--- src/rtl/cus43_tile_fetch.sv ---
// Tilemap pixel-fetch stage: latches tile code/attribute, fetches one ROM row, shifts out pixels.
// Optional fine horizontal scroll delay line enabled by CUS43_FINE_SCROLL_EN.
module cus43_tile_fetch #(
  parameter int ROW_BITS = 3,
  parameter int GA_W     = 14
) (
  input  logic            CLK_6M,
  input  logic            RST,
  input  logic            HSYNC,
  input  logic            VSYNC,
  input  logic            FLIP,
  input  logic [7:0]      RD,
  output logic [GA_W-1:0] GROM_A,
  input  logic [15:0]     GROM_D,
  input  logic [2:0]      FINE_X,
  output logic [1:0]      PIX,
  output logic [4:0]      PAL,
  output logic            PIX_VALID
);

  logic                hs_q, hs_d, vs_q, vs_d;
  logic [2:0]          phase_q, phase_d;
  logic [ROW_BITS-1:0] row_q, row_d, row_eff;
  logic [7:0]          code_q, code_d, attr_q, attr_d;
  logic [GA_W-1:0]     ga_q, ga_d;
  logic [15:0]         pdat_q, pdat_d;
  logic [4:0]          ppal_q, ppal_d, spal_q, spal_d;
  logic [7:0]          sh1_q, sh1_d, sh0_q, sh0_d;
  logic                vsh_q, vsh_d;
  logic [1:0]          pix_q, pix_d;
  logic [4:0]          pal_q, pal_d;
  logic                vld_q, vld_d;
  logic                hfall, vfall;

  assign hfall   = hs_q & ~HSYNC;
  assign vfall   = vs_q & ~VSYNC;
  assign row_eff = FLIP ? ~row_q : row_q;
  assign GROM_A  = ga_q;

  always_comb begin
    hs_d    = HSYNC;
    vs_d    = VSYNC;
    phase_d = phase_q + 3'd1;
    row_d   = row_q;
    code_d  = code_q;
    attr_d  = attr_q;
    ga_d    = ga_q;
    pdat_d  = pdat_q;
    ppal_d  = ppal_q;
    spal_d  = spal_q;
    sh1_d   = sh1_q;
    sh0_d   = sh0_q;
    vsh_d   = vsh_q;
    pix_d   = FLIP ? {sh1_q[0], sh0_q[0]} : {sh1_q[7], sh0_q[7]};
    pal_d   = spal_q;
    vld_d   = vsh_q;

    if (vfall && hfall)  row_d = '0;
    else if (vfall)      row_d = '1;
    else if (hfall)      row_d = row_q + ROW_BITS'(1);

    if (hfall) begin
      // Line start discards the in-flight fetch and blanks the output pipe.
      phase_d = '0;
      pdat_d  = '0;
      ppal_d  = '0;
      sh1_d   = '0;
      sh0_d   = '0;
      vsh_d   = 1'b0;
      pix_d   = '0;
      vld_d   = 1'b0;
    end else begin
      case (phase_q)
        3'd0: code_d = RD;
        3'd1: attr_d = RD;
        3'd2: ga_d   = GA_W'({attr_q[2:0], code_q, row_eff});
        3'd5: begin
          pdat_d = GROM_D;
          ppal_d = attr_q[7:3];
        end
        default: ;
      endcase
      if (phase_q == 3'd7) begin
        sh1_d  = pdat_q[15:8];
        sh0_d  = pdat_q[7:0];
        spal_d = ppal_q;
        vsh_d  = 1'b1;
      end else if (FLIP) begin
        sh1_d = {1'b0, sh1_q[7:1]};
        sh0_d = {1'b0, sh0_q[7:1]};
      end else begin
        sh1_d = {sh1_q[6:0], 1'b0};
        sh0_d = {sh0_q[6:0], 1'b0};
      end
    end
  end

  always_ff @(posedge CLK_6M or posedge RST) begin
    if (RST) begin
      hs_q    <= 1'b0;
      vs_q    <= 1'b0;
      phase_q <= '0;
      row_q   <= '1;
      code_q  <= '0;
      attr_q  <= '0;
      ga_q    <= '0;
      pdat_q  <= '0;
      ppal_q  <= '0;
      spal_q  <= '0;
      sh1_q   <= '0;
      sh0_q   <= '0;
      vsh_q   <= 1'b0;
      pix_q   <= '0;
      pal_q   <= '0;
      vld_q   <= 1'b0;
    end else begin
      hs_q    <= hs_d;
      vs_q    <= vs_d;
      phase_q <= phase_d;
      row_q   <= row_d;
      code_q  <= code_d;
      attr_q  <= attr_d;
      ga_q    <= ga_d;
      pdat_q  <= pdat_d;
      ppal_q  <= ppal_d;
      spal_q  <= spal_d;
      sh1_q   <= sh1_d;
      sh0_q   <= sh0_d;
      vsh_q   <= vsh_d;
      pix_q   <= pix_d;
      pal_q   <= pal_d;
      vld_q   <= vld_d;
    end
  end

`ifdef CUS43_FINE_SCROLL_EN
  logic [2:0] fx_q;
  logic [7:0] dl_q [0:6];
  logic [7:0] tap_now;

  assign tap_now = {pix_q, pal_q, vld_q};

  // Tap 0 is the undelayed output; tap n reads entry n-1 of the line.
  always_ff @(posedge CLK_6M or posedge RST) begin
    if (RST) begin
      fx_q <= '0;
      for (int unsigned i = 0; i < 7; i++) dl_q[i] <= '0;
    end else if (hfall) begin
      fx_q <= FINE_X;
      for (int unsigned i = 0; i < 7; i++) dl_q[i] <= '0;
    end else begin
      dl_q[0] <= tap_now;
      for (int unsigned i = 1; i < 7; i++) dl_q[i] <= dl_q[i-1];
    end
  end

  assign {PIX, PAL, PIX_VALID} = (fx_q == 3'd0) ? tap_now : dl_q[fx_q - 3'd1];
`else
  logic unused_fine_x;
  assign unused_fine_x = ^FINE_X;
  assign PIX       = pix_q;
  assign PAL       = pal_q;
  assign PIX_VALID = vld_q;
`endif

endmodule
--- config.mk ---
export PLATFORM = asap7
export DESIGN_NAME = cus43_tile_fetch
export DESIGN_NICKNAME = d
export VERILOG_FILES = /design/src/rtl/cus43_tile_fetch.sv
export SDC_FILE = /design/constraint.sdc
export NUM_CORES = 1
export LEC_CHECK = 0
export ABC_AREA = 0
export BUFFER_PORTS_ARGS = -buffer_cell BUFx2_ASAP7_75t_R
export CORE_ASPECT_RATIO = 0.9
export CORE_UTILIZATION = 63
export CORNER = BC
export CTS_BUF_LIST = BUFx4_ASAP7_75t_R
export CTS_CLUSTER_SIZE = 20
export DETAILED_ROUTE_END_ITERATION = 8
export PLACE_DENSITY = 0.87
export SLEW_MARGIN = 0
export SYNTH_ARGS = -nofsm -noshare
export SYNTH_HDL_FRONTEND = slang
export SYNTH_SLANG_ARGS = --single-unit
--- constraint.sdc ---
# times in ps, capacitances in fF
create_clock -name CLK_6M -period 820 [get_ports CLK_6M]
set_input_delay 246 -clock CLK_6M [delete_from_list [all_inputs] [get_ports CLK_6M]]
set_output_delay 246 -clock CLK_6M [all_outputs]
set_load 1 [all_outputs]
==> results of run 1 <==
-- kinds of logic after synthesis --
kind of cell	share of synthesized area, %
AOI/OAI and AO/OA	22.6
and+or+nand+nor	8.68
DFF	58.0
buffers and inverters	9.20
xor gates and xnor gates	1.38
other	0.0752
-- metal layers --
layer | track usage [%] | part of all wire (%) | vias to the layer above
M3 | 18.3 | 50 | 292
M6 | 0 | 0 | 0
M5 | 3.46 | 4.4 | 0
M7 | 0 | 0 | -
M4 | 2.11 | 12 | 45
M2 | 20.8 | 34 | 2097
M1 | - | - | 1410
-- cells in the mapped netlist --
| cell | instances |
|---|---|
| AND2x2 | 2 |
| AND2x4 | 1 |
| AND3x1 | 4 |
| AND4x1 | 1 |
| AND5x1 | 1 |
| AO21x1 | 51 |
| AO32x1 | 16 |
| AOI21x1 | 1 |
| BUFx2 | 14 |
| BUFx3 | 6 |
| BUFx6f | 3 |
| DFFASRHQNx1 | 89 |
| INVx1 | 77 |
| NAND2x1 | 29 |
| NAND2x2 | 1 |
| NOR2x1 | 4 |
| NOR2x2 | 1 |
| OA211x2 | 26 |
| OA21x2 | 35 |
| OAI21x1 | 1 |
| OR2x2 | 3 |
| OR3x1 | 7 |
| OR3x2 | 1 |
| TIEHIx1 | 1 |
| XNOR2x2 | 4 |
| XOR2x2 | 1 |
-- worst max path at each step --
stage | startpoint | to | slack, ps | cells past startpoint
after floorplan | RST | row_q[0] | 339 | 1
after global placement | FLIP | sh0_q[3] | 411 | 4
after detailed placement | FLIP | sh1_q[5] | 409 | 4
after CTS | FLIP | sh1_q[5] | 457 | 4
after global routing | FLIP | sh1_q[5] | 449 | 4
final | FLIP | sh1_q[5] | 450 | 4
-- layout make-up --
cell class / count / area share, %
Clock buffer: 9 / 1.37
Inverter: 77 / 5.05
Tap cell: 66 / 2.88
Multi-Input combinational cell: 190 / 28.4
Clock inverter: 5 / 0.479
Tie cell: 89 / 5.82
Timing Repair Buffer: 51 / 5.58
Sequential cell: 89 / 50.4
-- critical path: cells and delay by family --
kind / cells / cell delay, ps
compound gates: 1 / 20
buf+inv: 2 / 101
simple gates: 1 / 20
-- power by group through the flow --
stage,logic (mW),clock network (mW),registers (mW)
3_3_place_gp,0.231,0,0.277
3_5_place_dp,0.235,0,0.278
2_1_floorplan,0.211,0,0.270
5_1_grt,0.247,0.0860,0.277
4_1_cts,0.236,0.0814,0.274
6_report,0.236,0.0813,0.274
-- per-stage QoR --
step,hold slack (ps),setup WS [ps],area (um^2)
after floorplan,32.6,339,62.0
after global routing,32.7,449,66.9
after CTS,32.1,457,66.9
after detailed placement,33.6,409,65.7
after global placement,33.6,411,65.7
final,31.5,450,66.9
-- flip-flops by register name, indices dropped and copies added (netlist names) --
signal / flops
code_q: 8
PAL: 5
ppal_q: 5
vsh_q: 1
pdat_q: 16
vs_q: 1
PIX: 2
pal_d: 5
PIX_VALID: 1
sh1_q: 8
phase_q: 3
GROM_A: 14
row_q: 3
attr_q: 8
hs_q: 1
sh0_q: 8
-- cell usage in the layout, fill, tap and decap left out, types with 4 or more instances in the layout --
cell type,n
AND3x1,4
AO21x1,51
AO32x1,16
BUFx2,50
BUFx4,9
DFFASRHQNx1,89
INVx1,76
INVx2,4
NAND2x1,29
NOR2x1,4
OA211x2,26
OA21x2,35
OR3x1,7
TIEHIx1,89
XNOR2x2,4
==> results.yml, run 1 <==
power_and_ir_drop:
  pwr-share-clk_pct: 13.8
  total_power_uw: 591
  p_int_uw: 398
  power_frac_seq_pct: 46.3
  p_sw_uw: 192
  leakagePower_nw: 27.8
  combPwrFrac_pct: 39.9
  ir_drop_mv: 2.58
  netSwitchingFraction_pct: 32.6
  powerDensity_nw_per_um2: 8830
floorplanning:
  start_util_pct: 64.6
  die_w_um: 12.1
  die_area_um2: 135
  pin_count: 54
  rows: 33
  die_h_um: 11.1
  core_um2: 90.0
clock_network:
  cts_buffers: 9
  clk_pin_slew_ps: 18
  htree_levels: 3
  cts_tree: "built"
  postCtsSetupRepairBufs: 0
  cts_sinks: 89
  post_cts_resized: 0
  root_buffer: "BUFx4"
  clock_latency_ps: 48
  clockBufferDepth: 2
  hold_buffers: 0
critical_path:
  arrival_ps: 403
  worstReg2RegEnd: "GROM_A[9]"
  reg2regPathDepth: 3
  startpoint_type: "primary input"
  critPathMaxStageDelay_ps: 66
  crit_chain: "BUFx2 > INVx1 > NAND2x1 > AO32x1"
  criticalPathCategory: "primary input to flip-flop"
  required_ps: 853
  endpoint_kind: "flip-flop"
  crit_path_top_delay_cell: "INVx1"
  r2r_slack_ps: 552
  cp_max_fo: 22
  reg2reg_from: "phase_q[1]"
worst_hold_path:
  hold_path_class: "flip-flop to flip-flop"
  min_from: "pal_d[1]"
  min_path_cells: 1
  holdPathEnd: "PAL[1]"
yosys:
  synthTopCellsByArea: "DFFASRHQNx1, AO21x1, OA21x2, INVx1, OA211x2"
  synth-warning-count: 1
  postSynthCellCount: 380
  netlist.area_leader.share_pct: 58.0
  yosysTopAreaCell: "DFFASRHQNx1"
  ys_seq_area_share_pct: 58.0
  postSynthAreaPerCell_um2: 0.153
  ys_types: 26
  synth-seq-cells: 89
  netlist_area_um2: 58.1
sta:
  skew_ps: 3.21
  rsz0062_at_grt: "false"
  setup_tns_ps: 0
  setup_viol: 0
  slew_headroom_pct: 50.3
  finalHoldViolations: 0
  post-route-min-period_ps: 370
  fin_crit_sh_pct: 45.1
  drv_slew: 0
  tightest_slew_ps: 159
  fmax_mhz: 2700
layout:
  areaGrowthSynthToFinish_pct: 15.1
  layout.nets: 539
  register_area_um2: 33.7
  final_core_util_pct: 74.4
  stdcell_count: 576
  multiInputGateArea_um2: 19.0
  antenna_cells: 0
  layout-drive-gt1-share_pct: 27.6
  n_fill_cell: 497
global_route:
  grt-ovfl-total: 0
  grt_usage_pct: 9.06
  grt_max_degree: 62
  grt_pass1_wl_um: 1620
  grt_pass1_vias: 3642
detailed_routing:
  wl_per_cell_um: 1.68
  routed_wl_um: 970
  dr.pass1.iters: 3
  postRouteAntennaNets: 0
  num_vias: 3844
  route.m4.wl_um: 112
  dr.first_iter.drc_count: 152
  wirelength_m2_um: 329
  post_drt_via_cell_ratio: 6.67
  drc: 0
  wl_m3_um: 485
placement:
  dp.cells: 562
  hpwl_um: 675
  port_buffers: 50
  place_congestion: 0.533
run_status:
  status: "finished, final reports clean"
run:
  cap_viol_max_count: 0
Note: power is estimated with default switching activity, not from simulation.
==> inputs of run 2 (changes only) <==
CORE_UTILIZATION = 60   (was 63)
PLACE_DENSITY = 0.83   (was 0.87)
clock period = 390 ps   (was 820 ps; I/O delays follow)
==> run 2 against run 1 <==
Net effect:
- power grew 110%
- core utilization shrank 3.3 points
- non-clock buffer count grew 1
- cell area grew 0.50%
- largest cell class unchanged
- largest power group unchanged
==> results.yml, run 2 (synthesis results as in run 1) <==
floorplanning:
  pin_count: 54
  core_um2: 94.7
  start_util_pct: 61.4
  die_w_um: 12.4
  die_h_um: 11.3
  die_area_um2: 140
  rows: 34
detailed_routing:
  post_drt_via_cell_ratio: 6.60
  wl_per_cell_um: 1.69
  num_vias: 3824
  dr.first_iter.drc_count: 125
  postRouteAntennaNets: 0
  dr.pass1.iters: 6
  routed_wl_um: 976
  drc: 0
clock_network:
  cts_tree: "built"
  postCtsSetupRepairBufs: 0
  clk_pin_slew_ps: 18
  cts_buffers: 9
  clock_latency_ps: 48
  htree_levels: 3
  cts_sinks: 89
  root_buffer: "BUFx4"
  hold_buffers: 0
  clockBufferDepth: 2
  post_cts_resized: 0
layout:
  areaGrowthSynthToFinish_pct: 15.7
  largest_reg_flops: 16
  regMostFlops: "pdat_q"
  n_fill_cell: 485
  layout.nets: 540
  register_area_um2: 33.7
  most-common-layout-cells: "DFFASRHQNx1, TIEHIx1, INVx1"
  layout-drive-gt1-share_pct: 27.8
  antenna_cells: 0
  multiInputGateArea_um2: 19.0
sta:
  fmax_mhz: 3670
  fin_crit_sh_pct: 69.8
  skew_ps: 3.69
  post-route-min-period_ps: 272
  tightest_slew_ps: 156
  setup_viol: 0
  drv_slew: 0
  rsz0062_at_grt: "false"
  setup_tns_ps: 0
  finalHoldViolations: 0
  slew_headroom_pct: 51.2
  fin_ws_ps: 118
power_and_ir_drop:
  netSwitchingFraction_pct: 32.3
  ir_drop_mv: 6.35
  p_sw_uw: 405
  leakagePower_nw: 28.1
  powerDensity_nw_per_um2: 18600
  combPwrFrac_pct: 39.6
  pwr-share-clk_pct: 14.6
  p_int_uw: 849
  power_frac_seq_pct: 45.8
critical_path:
  criticalPathCategory: "flip-flop to flip-flop"
  cp_max_fo: 28
  arrival_ps: 306
  endpoint_kind: "flip-flop"
  startpoint_type: "flip-flop"
  crit_chain: "INVx1 > NAND2x2 > OA21x2"
  critPathMaxStageDelay_ps: 105
  crit_path_top_delay_cell: "DFFASRHQNx1"
  required_ps: 424
global_route:
  grt_max_degree: 53
  grt_pass1_vias: 3540
  grt_usage_pct: 8.90
  grt-ovfl-total: 0
  grt_pass1_wl_um: 1600
run_status:
  status: "finished, final reports clean"
placement:
  hpwl_um: 673
  port_buffers: 50
  pre_cts_ws_ps: 130
  place_congestion: 0.519
run:
  cap_viol_max_count: 0
worst_hold_path:
  hold_path_class: "flip-flop to flip-flop"
-- run 2: cell count changes in the layout (fill, tap and decap cells not counted), sizes merged --
cell	delta
BUF	+3
INV	-2
-- run 2: through the flow --
step | util [%] | instances | hold WS, ps | total power [mW] | cell area [um^2]
CTS | 71.0 | 579 | 33.0 | 1.25 | 67.3
floorplan | - | 468 | 32.6 | 1.01 | 62.0
detailed placement | 69.6 | 565 | 33.7 | 1.08 | 65.9
finish | 71.0 | 579 | 32.5 | 1.25 | 67.3
global route | 71.0 | 579 | 34.2 | 1.29 | 67.3
global placement | 69.6 | 565 | 33.7 | 1.07 | 65.9
-- run 2: power groups by stage --
stage | sequential (mW) | clock (mW) | combinational [mW]
after detailed placement | 0.585 | 0 | 0.494
after floorplan | 0.567 | 0 | 0.444
after global routing | 0.581 | 0.193 | 0.521
after CTS | 0.575 | 0.184 | 0.496
final | 0.574 | 0.183 | 0.496
after global placement | 0.582 | 0 | 0.486
-- run 2: worst max-delay path: cells and delay by family, from the launching register on --
kind | cells | cell delay, ps
flip-flops | 1 | 105
buffers and inverters | 1 | 73
AO/OA/AOI/OAI | 1 | 25
AND/OR/NAND/NOR | 1 | 49
-- run 2: path summary, 6_finish.rpt --
| path | slack, ps | cells after the start | to | start |
|---|---|---|---|---|
| max | 118 | 3 | GROM_A[11] | phase_q[1] |
| min | 33 | 1 | PAL[3] | pal_d[3] |
| max reg2reg | 118 | 3 | GROM_A[11] | phase_q[1] |
| min reg2reg | 33 | 1 | PAL[3] | pal_d[3] |
| max in group asynchronous | 211 | 3 | pdat_q[0] | RST |
| min in group asynchronous | 90 | 2 | GROM_A[0] | RST |
-- run 2: area by class of cell --
cell class | instances | area share (%)
clock inverter | 3 | 0.369
sequential | 89 | 50.2
multi-input combinational | 190 | 28.3
inverter | 77 | 5.03
timing repair buffer | 52 | 5.77
tie | 89 | 5.79
clock buffer | 11 | 1.67
tap | 68 | 2.95
-- run 2: metal layers --
metal	share of wire, %	wire length [um]	track usage [%]	vias up
M1	-	-	-	1412
M2	35	342	20.3	2087
M3	50	487	18.2	280
M4	11	108	2.40	45
M5	3.9	38	2.99	0
M6	0	0	0	0
M7	0	0	0	-
